===== config.mk =====
export PLATFORM = asap7
export DESIGN_NAME = pipe_stage_reg
export DESIGN_NICKNAME = d
export VERILOG_FILES = /design/src/rtl/pipe_pkg.sv /design/src/rtl/pipe_stage_reg.sv
export SDC_FILE = /design/constraint.sdc
export NUM_CORES = 1
export LEC_CHECK = 0
export CORE_MARGIN = 2
export CORE_UTILIZATION = 60
export CORNER = WC
export DETAILED_ROUTE_END_ITERATION = 8
export DONT_BUFFER_PORTS = 1
export PLACE_DENSITY = 0.88
export SKIP_LAST_GASP = 1
export SYNTH_ARGS = -nofsm -noshare
export SYNTH_HDL_FRONTEND = slang
export SYNTH_SLANG_ARGS = --single-unit

===== constraint.sdc =====
# times in ps, capacitances in fF
create_clock -name clk -period 700 [get_ports clk]
set_clock_uncertainty 20 [all_clocks]
set_input_delay 70 -clock clk [delete_from_list [all_inputs] [get_ports clk]]
set_output_delay 70 -clock clk [all_outputs]
set_load 1 [all_outputs]

===== src/rtl/pipe_pkg.sv =====
// Shared definitions for pipeline stage registers: occupancy states, payload widths
// and the per-boundary control encodings loaded into bubbles.
package pipe_pkg;

    typedef enum logic [1:0] {
        OCC_EMPTY = 2'd0,
        OCC_ONE   = 2'd1,
        OCC_FULL  = 2'd2
    } occ_state_e;

    localparam int PIPE_DATA_W = 160;
    localparam int PIPE_CTRL_W = 16;

    // All-zero control decodes to no register write and no memory access at every boundary
    localparam logic [PIPE_CTRL_W-1:0] CTRL_NOP_IFID  = '0;
    localparam logic [PIPE_CTRL_W-1:0] CTRL_NOP_IDEX  = '0;
    localparam logic [PIPE_CTRL_W-1:0] CTRL_NOP_EXMEM = '0;
    localparam logic [PIPE_CTRL_W-1:0] CTRL_NOP_MEMWB = '0;

    function automatic logic [1:0] occ_count(input occ_state_e s);
        case (s)
            OCC_ONE:  return 2'd1;
            OCC_FULL: return 2'd2;
            default:  return 2'd0;
        endcase
    endfunction

endpackage


===== src/rtl/pipe_stage_reg.sv =====
// Pipeline stage register with valid/ready handshake, flush-to-bubble and an optional
// 2-entry skid buffer that keeps the upstream ready path registered.
//
//  state     | meaning
//  OCC_EMPTY | no entry held; outputs show a bubble
//  OCC_ONE   | main slot holds the oldest entry
//  OCC_FULL  | main and skid both hold entries (SKID=1 only); input stalled
import pipe_pkg::*;

module pipe_stage_reg #(
    parameter int                 DATA_W   = PIPE_DATA_W,
    parameter int                 CTRL_W   = PIPE_CTRL_W,
    parameter logic [CTRL_W-1:0]  CTRL_NOP = '0,
    parameter int                 SKID     = 1
) (
    input  logic              clk,
    input  logic              rst,
    input  logic              flush,
    input  logic              in_valid,
    output logic              in_ready,
    input  logic [DATA_W-1:0] in_data,
    input  logic [CTRL_W-1:0] in_ctrl,
    output logic              out_valid,
    input  logic              out_ready,
    output logic [DATA_W-1:0] out_data,
    output logic [CTRL_W-1:0] out_ctrl,
    output logic [1:0]        occ
);

    occ_state_e        r_state;
    logic [DATA_W-1:0] r_main_data;
    logic [CTRL_W-1:0] r_main_ctrl;
    logic [DATA_W-1:0] r_skid_data;
    logic [CTRL_W-1:0] r_skid_ctrl;
    logic              r_in_ready;

    occ_state_e        w_state_nxt;
    logic [DATA_W-1:0] w_main_data_nxt;
    logic [CTRL_W-1:0] w_main_ctrl_nxt;
    logic [DATA_W-1:0] w_skid_data_nxt;
    logic [CTRL_W-1:0] w_skid_ctrl_nxt;
    logic              w_in_ready;
    logic              w_in_ready_nxt;
    logic              w_in_fire;
    logic              w_out_fire;
    logic              w_out_valid;

    always_comb begin
        w_out_valid     = (r_state != OCC_EMPTY);
        // Without the skid slot, a held entry leaving this cycle frees the only slot
        w_in_ready      = (SKID != 0) ? r_in_ready : (!w_out_valid || out_ready);
        w_in_fire       = in_valid && w_in_ready;
        w_out_fire      = w_out_valid && out_ready;

        w_state_nxt     = r_state;
        w_main_data_nxt = r_main_data;
        w_main_ctrl_nxt = r_main_ctrl;
        w_skid_data_nxt = r_skid_data;
        w_skid_ctrl_nxt = r_skid_ctrl;

        if (flush) begin
            w_state_nxt     = OCC_EMPTY;
            w_main_data_nxt = '0;
            w_main_ctrl_nxt = CTRL_NOP;
            w_skid_data_nxt = '0;
            w_skid_ctrl_nxt = CTRL_NOP;
        end else begin
            case (r_state)
                OCC_EMPTY: begin
                    if (w_in_fire) begin
                        w_state_nxt     = OCC_ONE;
                        w_main_data_nxt = in_data;
                        w_main_ctrl_nxt = in_ctrl;
                    end
                end
                OCC_ONE: begin
                    if (w_in_fire && w_out_fire) begin
                        w_main_data_nxt = in_data;
                        w_main_ctrl_nxt = in_ctrl;
                    end else if (w_in_fire && (SKID != 0)) begin
                        w_state_nxt     = OCC_FULL;
                        w_skid_data_nxt = in_data;
                        w_skid_ctrl_nxt = in_ctrl;
                    end else if (w_out_fire) begin
                        w_state_nxt     = OCC_EMPTY;
                        w_main_data_nxt = '0;
                        w_main_ctrl_nxt = CTRL_NOP;
                    end
                end
                OCC_FULL: begin
                    if (w_out_fire) begin
                        w_state_nxt     = OCC_ONE;
                        w_main_data_nxt = r_skid_data;
                        w_main_ctrl_nxt = r_skid_ctrl;
                        w_skid_data_nxt = '0;
                        w_skid_ctrl_nxt = CTRL_NOP;
                    end
                end
                default: begin
                    w_state_nxt     = OCC_EMPTY;
                    w_main_data_nxt = '0;
                    w_main_ctrl_nxt = CTRL_NOP;
                    w_skid_data_nxt = '0;
                    w_skid_ctrl_nxt = CTRL_NOP;
                end
            endcase
        end

        w_in_ready_nxt = (w_state_nxt != OCC_FULL);
    end

    always_ff @(posedge clk or negedge rst) begin
        if (!rst) begin
            r_state     <= OCC_EMPTY;
            r_main_data <= '0;
            r_main_ctrl <= CTRL_NOP;
            r_skid_data <= '0;
            r_skid_ctrl <= CTRL_NOP;
            r_in_ready  <= 1'b1;
        end else begin
            r_state     <= w_state_nxt;
            r_main_data <= w_main_data_nxt;
            r_main_ctrl <= w_main_ctrl_nxt;
            r_skid_data <= w_skid_data_nxt;
            r_skid_ctrl <= w_skid_ctrl_nxt;
            r_in_ready  <= w_in_ready_nxt;
        end
    end

    assign in_ready  = w_in_ready;
    assign out_valid = w_out_valid;
    assign out_data  = r_main_data;
    assign out_ctrl  = r_main_ctrl;
    assign occ       = occ_count(r_state);

endmodule


Word-level counts from Yosys, hierarchy flattened
Index checks and enable logic that the tools add are counted.

storage, ports and cells
  bits of input ports = 181
  flip-flop bits (word level) = 355

cells by class
  equal/unequal tests = 10
  mux-type cells = 28
  reductions and logical operators = 7

operators with widths
  cell                                            number
  2-to-1 mux 160 bit                              8
  one-hot mux 160 bit (3 select lines)            2
  2-to-1 mux 16 bit                               8
  one-hot mux 16 bit (3 select lines)             2
  2-to-1 mux 2 bit                                6
  inequality test 3 bit (second input constant)   4
  inequality test 4 bit (second input constant)   2
  AND reduction 4 bit                             2
  one-hot mux 2 bit (3 select lines)              1
  inequality test 2 bit (second input constant)   2
  one-hot mux 2 bit (2 select lines)              1
  logical AND 1 bit                               3
  == test 2 x 1 -> 1 bit (second input constant)  1
  == test 2 bit (second input constant)           1
  logical NOT 2 bit                               1
  nonzero test 2 bit                              1

Logic depth before layout (Yosys ltp)
Gate-level depths: netlist of run 1.

  depth in word-level cells = 8
  mapped depth = 9

Least setup slack after synthesis of run 1
Ideal clock, no wire load.

  path type = reg2reg
  from = register r_state[0]
  to = register r_skid_data[25]
  setup time = 33.3 ps
  required time = 646.7 ps
  path buffers = 4
  cell stages (with the launch flop) = 8
  data arrival time = 398.3 ps
  slack = 248.4 ps
  clock period less this slack = 451.6 ps
  cell sequence = DFFASRHQNx1 > INVx1 > AND4x1 > BUFx3 > BUFx2 > BUFx2 > AO32x1 > BUFx2

on the way
  cells in the longest elaborated chain, start to end = 5

ends and longest elaborated chain
  what                                    RTL line               RTL
  start, declared                         pipe_stage_reg.sv:30   occ_state_e r_state;
  start signal, assigned                  pipe_stage_reg.sv:121  r_state <= w_state_nxt;
  nonzero test 2 bit                      pipe_stage_reg.sv:49   w_out_valid = (r_state != OCC_EMPTY);
  logical AND 1 bit                       pipe_stage_reg.sv:53   w_out_fire = w_out_valid && out_ready;
  logical AND 1 bit                       pipe_stage_reg.sv:77   if (w_in_fire && w_out_fire) begin
  inequality test 3 bit (no source line)  -
  AND reduction 4 bit (no source line)    -
  end signal, assigned                    pipe_stage_reg.sv:124  r_skid_data <= w_skid_data_nxt;
  end, declared                           pipe_stage_reg.sv:33   logic [DATA_W-1:0] r_skid_data;

Several ways; a longest one is shown, not always the timed one.
A chain may end at the register's enable or synchronous reset.

Worst setup path after layout of run 1
  from = register r_state[1]
  to = register r_main_data[65] (netlist: out_data[65])

on the way
  cells in the longest elaborated chain, start to end = 6

ends and longest elaborated chain
  what                                  RTL line               RTL
  nonzero test 2 bit                    pipe_stage_reg.sv:49
  logical AND 1 bit                     pipe_stage_reg.sv:53
  logical AND 1 bit                     pipe_stage_reg.sv:77
  2-to-1 mux 160 bit                    pipe_stage_reg.sv:77
  one-hot mux 160 bit (3 select lines)  pipe_stage_reg.sv:68   case (r_state)
  2-to-1 mux 160 bit                    pipe_stage_reg.sv:61   if (flush) begin
  end signal, assigned                  pipe_stage_reg.sv:122  r_main_data <= w_main_data_nxt;
  end, declared                         pipe_stage_reg.sv:31   logic [DATA_W-1:0] r_main_data;

Several ways; a longest one is shown, not always the timed one.

==> flow_metrics.env, run 1 <==
export IMPL_start_util_pct=61.3
export IMPL_path_buf_inv=4
export IMPL_io_pin_count=361
export IMPL_relSlewSlack_pct=8.29
export IMPL_end_kind="flip-flop"
export IMPL_routedWlPerCell_um=2.98
export IMPL_diodes=0
export IMPL_dr_pass1_iters=4
export IMPL_worstMarginPinSlew_ps=293
export IMPL_clk_pin_slew_ps=25
export IMPL_cts_tree="built"
export IMPL_grt_usage_pct=13.0
export IMPL_netlist_instances=1843
export IMPL_status="finished clean"
export IMPL_grt_pass1_wl_mm=10.7
export IMPL_fp_dieW_um=25.2
export IMPL_syn_area_um2=268
export IMPL_core_area_um2=438
export IMPL_setup_viol=0
export IMPL_cp_cell_sequence="INVx3, AND2x2, BUFx5, BUFx24, BUFx16f, AO22x1, AO21x1, AO22x1"
export IMPL_hold_violations=0
export IMPL_n_fill_cell=1374
export IMPL_clk_path_buf_depth=3
export IMPL_port_buffers=0
export IMPL_layout_drive_gt1_share_pct=34.0
export IMPL_ys_flop_type="DFFASRHQNx1"
export IMPL_fin_setup_tns_ps=0
export IMPL_postCtsSetupBuffers=0
export IMPL_first_iter_violations=927
export IMPL_finalCritPeriodShare_pct=87.3
export IMPL_dp_hpwl_mm=4.18
export IMPL_worstPathMaxFanout=64
export IMPL_drc=0
export IMPL_crit_path_start_kind="flip-flop"
export IMPL_root_buffer="BUFx4"
export IMPL_rows=77
export IMPL_ant_nets=0
export IMPL_critPathArrivalTime_ps=724
export IMPL_ys_types=26
export IMPL_numCtsBuffers=43
export IMPL_die_height_um=25.2
export IMPL_path_class="reg2reg"
export IMPL_cts_resized=0
export IMPL_grt_overflow=0
export IMPL_crit_top_cell="AO22x1"
export IMPL_crit_family="buffers and inverters"
export IMPL_insertion_delay_ps=150
export IMPL_p_leak_nw=3050
export IMPL_fin_ws_ps=88.9
export IMPL_via_count=24000
export IMPL_vias_per_cell=8.37
export IMPL_min_path_type="in2reg"
export IMPL_slew_violations=0
export IMPL_ys_warn_count=1
export IMPL_ys_ff_latch=355
export IMPL_place_ws_ps=154
export IMPL_async_flop_share_pct=100
export IMPL_wl_mm=8.56
export IMPL_syn_to_final_growth_pct=23.1
export IMPL_grt_setup_unrepaired="false"
export IMPL_grt_max_degree=356
export IMPL_fin_crit_ps=611
export IMPL_grt_pass1_vias=18800
export IMPL_powerDensity_nw_per_um2=2920
export IMPL_cts_sinks=355
export IMPL_final_net_count=2868
export IMPL_cpPeakStageDelay_ps=156
export IMPL_worstPathRequired_ps=813
export IMPL_hold_buffers=424
export IMPL_cts_max_level=2
export IMPL_gp_congestion=0.578
export IMPL_dieArea_um2=633
export IMPL_syn_avg_cell_area_um2=0.146
export IMPL_ir_drop_mv=2.30
export IMPL_ys_seq_area_share_pct=50.1
export IMPL_slowest_stage="DFFASRHQNx1"
export IMPL_cap_violations=0
export IMPL_max_freq_ghz=1.64
==> cell families after synthesis <==
kind of cell	after synthesis	synth area share (%)
AND/OR/NAND/NOR	85	2.85
XOR/XNOR	1	0.0597
AO/OA/AOI/OAI	713	30.6
buffers and inverters	688	16.4
other	1	0.0163
flip-flops	355	50.1
==> state kept, by name, indices dropped and copies added, names as in the netlist <==
name and cells:
out_ctrl 16, in_ready 1, r_state 2, r_skid_ctrl 16, out_data 160, r_skid_data 160
==> cells in the final DEF, fill, tap and decap left out, types with 8 or more instances in the layout <==
cell and count:
BUFx3 8, TIEHIx1 355, OA21x2 8, AO32x1 216, AND2x2 52, BUFx8 49
AO21x1 183, BUFx2 765, INVx1 349, NOR2x1 13, AO22x1 301, DFFASRHQNx1 355
==> report_power, final <==
part           switching (W)  leakage, nW  internal (W)
clock               0.000169          192      0.000218
combinational       0.000133         2170      0.000100
sequential         0.0000111          683      0.000331
==> per-layer routing <==
layer / global-route usage [%] / vias to the layer above / routed length [um]
M1: - / 7663 / -
M2: 26.9 / 12100 / 1990
M3: 26.5 / 3619 / 4230
M4: 5.76 / 583 / 1750
M5: 4.51 / 10 / 586
M6: 0 / 2 / 1
M7: 0 / - / 2
==> through the flow <==
stage	total power [W]	cell area, um^2	cells	util [%]	hold WS, ps
floorplan	0.000496	284	2197	-	7.16
global placement	0.000497	263	2046	60.1	32.3
detailed placement	0.000501	263	2046	60.1	36.3
CTS	0.000906	305	2542	69.6	-130
global route	0.000988	330	2868	75.5	1.14
finish	0.000966	330	2868	75.5	10.1
==> synthesized netlist by cell type (4+ instances only) <==
cell type,n,area [um^2]
AND2x2,52,4.55
AO21x1,183,16.0
BUFx3,127,11.1
AO32x1,216,25.2
BUFx12f,11,2.89
INVx2,4,0.233
INVx1,350,15.3
AND4x1,7,0.714
OA21x2,8,0.816
NAND2x1,7,0.612
DFFASRHQNx1,355,135
AO22x1,301,39.5
NOR2x1,13,1.14
BUFx2,194,14.1
==> area by class of cell <==
class	count	area, um^2	share of cell area (%)
inverters	354	15.6	4.71
well taps	154	4.49	1.36
multi-input cells	799	89.9	27.2
flip-flops and latches	355	135	40.7
tie cells	355	15.5	4.70
repair buffers	779	59.8	18.1
clock inverters	1	0.0729	0.0221
clock buffers	71	10.5	3.18
==> final timing paths <==
kind                                           from                   endpoint  slack [ps]  cells past startpoint
setup / recovery               r_state[1]$_DFF_PN0_   out_data[65]$_DFFE_PN0P_          89                      8
hold / removal                         in_data[137]  out_data[137]$_DFFE_PN0P_          10                      5
setup reg to reg               r_state[1]$_DFF_PN0_   out_data[65]$_DFFE_PN0P_          89                      8
hold reg to reg            out_data[80]$_DFFE_PN0P_   out_data[80]$_DFFE_PN0P_          86                      2
max in group asynchronous                       rst         in_ready$_DFF_PN1_         414                      7
min in group asynchronous                       rst   out_data[53]$_DFFE_PN0P_          22                      6
==> tightest hold or removal path: cells and delay by family <==
family                 cells  cell delay [ps]
buffers and inverters      2               51
AO/OA/AOI/OAI              3               84
Note: power is estimated with default switching activity, not from simulation.
==> inputs of run 2 (changes only) <==
--- a/config.mk
+++ b/config.mk
@@ -5,6 +5,7 @@
 export SDC_FILE = /design/constraint.sdc
 export NUM_CORES = 1
 export LEC_CHECK = 0
+export ABC_AREA = 1
 export CORE_MARGIN = 2
 export CORE_UTILIZATION = 60
 export CORNER = WC
==> run 2 against run 1 <==
- the flow now finishes with violations (slew limit)
- worst hold slack worse by 9.9 ps
- maximum frequency down 7.2%
- worst setup slack worse by 47 ps
- wire length up 17%
- via count up 23%
- critical endpoint is now out_data[100]$_DFFE_PN0P_
==> flow_metrics.env, run 2 <==
export IMPL_violations="slew limit"
export IMPL_crit_path_start_kind="flip-flop"
export IMPL_async_flop_share_pct=100
export IMPL_first_iter_violations=885
export IMPL_slowest_stage="DFFASRHQNx1"
export IMPL_vias_per_cell=7.80
export IMPL_die_height_um=28.2
export IMPL_layout_common_cells="772 x NAND2x1, 650 x BUFx2, 362 x INVx1"
export IMPL_ys_ff_latch=355
export IMPL_max_freq_ghz=1.52
export IMPL_io_pin_count=361
export IMPL_slew_violations=53
export IMPL_path_buf_inv=6
export IMPL_synthXorXnorAreaFrac_pct=0
export IMPL_syn_to_final_growth_pct=19.4
export IMPL_syn_avg_cell_area_um2=0.127
export IMPL_grt_usage_pct=14.6
export IMPL_routedWlPerCell_um=2.64
export IMPL_via_count=29600
export IMPL_powerDensity_nw_per_um2=2550
export IMPL_wl_mm=10.0
export IMPL_cp_cell_sequence="INVx6, NOR2x1, BUFx2, BUFx6f, AOI22x1, BUFx2, AOI21x1, BUFx2, NAND2x1, BUFx2, NAND2x1"
export IMPL_netlist_top_cells_area="DFFASRHQNx1 38%, NAND2x1 19%, OAI21x1 10%"
export IMPL_insertion_delay_ps=133
export IMPL_core_area_um2=580
export IMPL_netlist_instances=2765
export IMPL_clk_path_buf_depth=3
export IMPL_holdWs_ps=0.161
export IMPL_placed_cells=3111
export IMPL_start_util_pct=60.7
export IMPL_status="finished with violations"
export IMPL_synth_compound_area_share_pct=27.0
export IMPL_setup_viol=0
export IMPL_crit_family="buffers and inverters"
export IMPL_worstMarginPinSlew_ps=349
export IMPL_ir_drop_mv=1.75
export IMPL_synthAdderAreaFrac_pct=0
export IMPL_cts_max_level=1
export IMPL_dr_pass1_iters=4
export IMPL_numCtsBuffers=22
export IMPL_relSlewSlack_pct=-9.16
export IMPL_route_m4_wl_mm=1.71
export IMPL_dp_hpwl_mm=5.69
export IMPL_port_buffers=0
export IMPL_m2_length_mm=2.62
export IMPL_ys_flop_type="DFFASRHQNx1"
export IMPL_yosysTopAreaCellShare_pct=38.2
export IMPL_path_class="reg2reg"
export IMPL_ys_types=19
export IMPL_yosys_area_share_simple_pct=24.9
export IMPL_grt_pass1_vias=27200
export IMPL_grt_setup_unrepaired="false"
export IMPL_synthTopCellsByCount="772 x NAND2x1, 364 x INVx1, 355 x DFFASRHQNx1, 301 x OAI21x1, 261 x AOI21x1"
export IMPL_dr_wl_m3_mm=5.12
export IMPL_grt_pass1_wl_mm=15.2
export IMPL_fin_setup_tns_ps=0
export IMPL_hold_violations=0
export IMPL_worstPathMaxFanout=37
export IMPL_finalPower_w=0.00107
export IMPL_ant_nets=0
export IMPL_cap_violations=0
export IMPL_hold_buffers=631
export IMPL_min_path_type="in2reg"
export IMPL_ys_warn_count=1
export IMPL_ys_seq_area_share_pct=38.2
export IMPL_rows=89
export IMPL_cts_tree="built"
export IMPL_cpPeakStageDelay_ps=149
export IMPL_crit_top_cell="BUFx2"
export IMPL_final_common_cell="NAND2x1"
export IMPL_clk_pin_slew_ps=24
export IMPL_synth_comb_area_leader="compound AO/OA/AOI/OAI gates"
export IMPL_critPathArrivalTime_ps=740
export IMPL_finalCritPeriodShare_pct=94.1
export IMPL_grt_max_degree=178
export IMPL_syn_area_um2=352
export IMPL_fp_dieW_um=28.2
export IMPL_dieArea_um2=796
export IMPL_layout_cells_non_filler=3794
export IMPL_cts_sinks=355
export IMPL_fin_crit_ps=658
export IMPL_postCtsSetupBuffers=0
export IMPL_diodes=0
export IMPL_end_kind="flip-flop"
export IMPL_synth_top_area_cell="DFFASRHQNx1"
export IMPL_root_buffer="BUFx8"
export IMPL_worstPathRequired_ps=782
export IMPL_final_net_count=3782
export IMPL_gp_congestion=0.575
export IMPL_grt_overflow=0
export IMPL_synth_most_common_cell="NAND2x1"
export IMPL_layout_drive_gt1_share_pct=21.5
export IMPL_p_leak_nw=4130
export IMPL_drc=0
[run 2: changes by cell type after synthesis, sizes merged, moves of 22 or more]
| cell | previous run | this run |
|---|---|---|
| AND2 | 54 | 32 |
| AND3 | 2 | 154 |
| AO21 | 184 | 88 |
| AO22 | 301 | 0 |
| AO32 | 216 | 0 |
| AOI21 | 1 | 261 |
| AOI22 | 0 | 149 |
| BUF | 334 | 244 |
| NAND2 | 7 | 772 |
| OAI21 | 1 | 301 |
| OR3 | 1 | 28 |
[run 2: cell type report]
class                           count  area, um^2
Clock inverter                      6       0.758
Timing Repair Buffer              702        56.8
Multi-Input combinational cell   1799         183
Tap cell                          178        5.19
Clock buffer                       33        8.43
Sequential cell                   355         135
Inverter                          366        16.2
Fill cell                        2176         160
Tie cell                          355        15.5
[run 2: path summary, 6_finish.rpt]
kind / start / end / slack [ps] / cells after the start
max: r_state[0]$_DFF_PN0_ / out_data[100]$_DFFE_PN0P_ / 42 / 11
min: in_data[49] / out_data[49]$_DFFE_PN0P_ / 0.2 / 6
max reg2reg: r_state[0]$_DFF_PN0_ / out_data[100]$_DFFE_PN0P_ / 42 / 11
min reg2reg: r_skid_data[16]$_DFFE_PN0P_ / r_skid_data[16]$_DFFE_PN0P_ / 64 / 1
max in group asynchronous: rst / r_skid_data[86]$_DFFE_PN0P_ / 489 / 5
min in group asynchronous: rst / r_skid_data[61]$_DFFE_PN0P_ / 6 / 4
[run 2: layer usage]
metal | up-vias | share of wire, % | track usage [%]
M6 | 2 | 0.050 | 0
M5 | 9 | 5.6 | 4.74
M1 | 10100 | - | -
M4 | 475 | 17 | 4.34
M3 | 3401 | 51 | 31.6
M7 | - | 0.010 | 0
M2 | 15600 | 26 | 30.3
[run 2: cell families after synthesis]
logic type	Yosys count
and+or+nand+nor	1000
AOI/OAI and AO/OA	799
DFF	355
buffers and inverters	610
other	1
[run 2: worst min-delay path: cells and delay by family]
kind / cells / cell delay, ps
compound gates: 2 / 23
buf+inv: 1 / 26
simple gates: 3 / 56
[run 2: report_power, final]
| part | internal [W] | total (W) | switching [W] |
|---|---|---|---|
| logic | 0.000117 | 0.000346 | 0.000226 |
| clock network | 0.000200 | 0.000373 | 0.000173 |
| registers | 0.000342 | 0.000354 | 0.0000115 |
| total | 0.000659 | 0.00107 | 0.000410 |
[run 2: per-stage QoR]
stage | instance area, um^2 | util (%) | setup WS (ps)
2_1_floorplan | 367 | - | 230
3_3_place_gp | 361 | 62.3 | 98.2
3_5_place_dp | 361 | 62.3 | 92.7
4_1_cts | 417 | 71.9 | 57.7
5_1_grt | 420 | 72.4 | 19.4
6_report | 420 | 72.4 | 41.6
==> inputs of run 3 (changes only) <==
--- a/config.mk
+++ b/config.mk
@@ -12,6 +12,7 @@
 export DETAILED_ROUTE_END_ITERATION = 8
 export DONT_BUFFER_PORTS = 1
 export PLACE_DENSITY = 0.88
+export REMOVE_ABC_BUFFERS = 1
 export SKIP_LAST_GASP = 1
 export SYNTH_ARGS = -nofsm -noshare
 export SYNTH_HDL_FRONTEND = slang
==> run 3 against run 2 <==
- core utilization grew 0.81 points
- wire length is 1.0% lower
- critical endpoint is now r_skid_data[21]$_DFFE_PN0P_
- power grew 0.66%
- die area unchanged
- first-iteration DRC count rose by 9.7%
- the run still ends with slew limit unresolved
- cell area up 1.1%
- highest routed layer is now M6
==> flow_metrics.env, run 3 (synthesis results as in run 2) <==
export IMPL_rows=89
export IMPL_path_buf_inv=8
export IMPL_final_common_cell="NAND2x1"
export IMPL_placed_cells=3140
export IMPL_min_path_type="in2reg"
export IMPL_io_pin_count=361
export IMPL_design_area_um2=425
export IMPL_setup_viol=0
export IMPL_powerDensity_nw_per_um2=2540
export IMPL_insertion_delay_ps=136
export IMPL_violations="slew limit"
export IMPL_cts_tree="built"
export IMPL_path_class="in2reg"
export IMPL_critPathArrivalTime_ps=754
export IMPL_layout_cells_non_filler=3869
export IMPL_status="finished with violations"
export IMPL_crit_family="buffers and inverters"
export IMPL_ir_drop_mv=1.70
export IMPL_cts_sinks=355
export IMPL_cts_max_level=1
export IMPL_layout_common_cells="772 x NAND2x1, 725 x BUFx2, 362 x INVx1"
export IMPL_numCtsBuffers=22
export IMPL_start_util_pct=60.7
export IMPL_slew_violations=94
export IMPL_gp_congestion=0.586
export IMPL_clk_pin_slew_ps=27
export IMPL_m2_length_mm=2.60
export IMPL_worstPathRequired_ps=770
export IMPL_end_kind="flip-flop"
export IMPL_root_buffer="BUFx8"
export IMPL_hold_buffers=637
export IMPL_syn_to_final_growth_pct=20.7
export IMPL_diodes=0
export IMPL_dr_pass1_iters=4
export IMPL_crit_top_cell="BUFx2"
export IMPL_route_m4_wl_mm=1.76
export IMPL_worstPathMaxFanout=96
export IMPL_grt_pass1_wl_mm=14.6
export IMPL_clk_path_buf_depth=3
export IMPL_placedInstanceArea_um2=363
export IMPL_vias_per_cell=7.67
export IMPL_p_leak_nw=4250
export IMPL_ant_nets=0
export IMPL_port_buffers=0
export IMPL_dieArea_um2=796
export IMPL_max_freq_ghz=1.46
export IMPL_via_count=29700
export IMPL_grt_pass1_vias=26900
export IMPL_die_height_um=28.2
export IMPL_worstMarginPinSlew_ps=354
export IMPL_layout_drive_gt1_share_pct=23.1
export IMPL_fin_crit_ps=684
export IMPL_slowest_stage="BUFx5"
export IMPL_fp_dieW_um=28.2
export IMPL_holdWs_ps=2.02
export IMPL_cpPeakStageDelay_ps=120
export IMPL_grt_overflow=0
export IMPL_dp_hpwl_mm=5.70
export IMPL_dr_wl_m3_mm=5.10
export IMPL_grt_max_degree=356
export IMPL_grt_setup_unrepaired="false"
export IMPL_core_area_um2=580
export IMPL_n_fill_cell=2037
export IMPL_wl_mm=9.91
export IMPL_routedWlPerCell_um=2.56
export IMPL_hold_violations=0
export IMPL_final_net_count=3856
export IMPL_cap_violations=0
export IMPL_finalCritPeriodShare_pct=97.7
export IMPL_crit_path_start_kind="primary input"
export IMPL_grt_usage_pct=13.9
export IMPL_postCtsSetupBuffers=0
export IMPL_first_iter_violations=971
export IMPL_cp_cell_sequence="BUFx2, BUFx2, BUFx24, BUFx24, INVx4, BUFx2, BUFx5, NAND2x1, BUFx2, OAI21x1"
export IMPL_drc=0
export IMPL_relSlewSlack_pct=-10.5
run 3: cell types whose count changed in the layout (fill, tap and decap cells not counted), moves of 2 or more:
cell / before / now
INVx5: 1 / 3
BUFx5: 9 / 15
BUFx6f: 21 / 17
BUFx2: 650 / 725
BUFx10: 5 / 3
BUFx3: 13 / 11
INVx3: 4 / 6
run 3: routing by layer:
metal | up-vias | track usage, % | share of wire (%)
M6 | 0 | 0 | 0.081
M2 | 15600 | 29.4 | 26
M4 | 409 | 5.05 | 18
M5 | 8 | 3.14 | 4.3
M3 | 3336 | 29.8 | 51
M7 | - | 0 | 0
M1 | 10300 | - | -
run 3: final cells by class:
type                    count  area [um^2]  share of cell area [%]
clock buffers              30         8.25                    1.94
clock inverters            10         1.11                   0.261
inverters                 366         16.2                    3.81
multi-input cells        1799          183                    43.0
flip-flops and latches    355          135                    31.7
well taps                 178         5.19                    1.22
tie cells                 355         15.5                    3.65
repair buffers            776         61.3                    14.4
run 3: final timing paths:
check / from / end / slack, ps / cells past startpoint
min in group asynchronous: rst / out_data[84]$_DFFE_PN0P_ / 18 / 5
max in group asynchronous: rst / in_ready$_DFF_PN1_ / 298 / 6
max reg2reg: r_state[1]$_DFF_PN0_ / r_skid_data[131]$_DFFE_PN0P_ / 32 / 8
min: in_data[76] / out_data[76]$_DFFE_PN0P_ / 2 / 6
min reg2reg: r_skid_ctrl[7]$_DFFE_PN0P_ / r_skid_ctrl[7]$_DFFE_PN0P_ / 64 / 1
max: flush / r_skid_data[21]$_DFFE_PN0P_ / 16 / 10
run 3: worst register-to-register path, stage by stage, from the launching register on:
cell         delay (ps)
DFFASRHQNx1         137
BUFx5               110
BUFx2               161
AND3x1               70
BUFx2                35
NAND2x1              14
BUFx2                37
AOI21x1              17
BUFx2                38
run 3: stage by stage:
step | setup slack, ps | util, % | TNS [ps] | power, W
4_1_cts | 51.2 | 72.3 | 0 | 0.00105
5_1_grt | 12.4 | 73.2 | 0 | 0.00111
3_5_place_dp | 67.3 | 62.6 | 0 | 0.000622
6_report | 16.4 | 73.2 | 0 | 0.00108
2_1_floorplan | -6369 | - | -1431750 | 0.000611
3_3_place_gp | 78.6 | 62.6 | 0 | 0.000617
run 3: where the power goes:
group / internal (W) / switching (W)
clock network: 0.000200 / 0.000179
logic: 0.000117 / 0.000226
registers: 0.000342 / 0.0000118
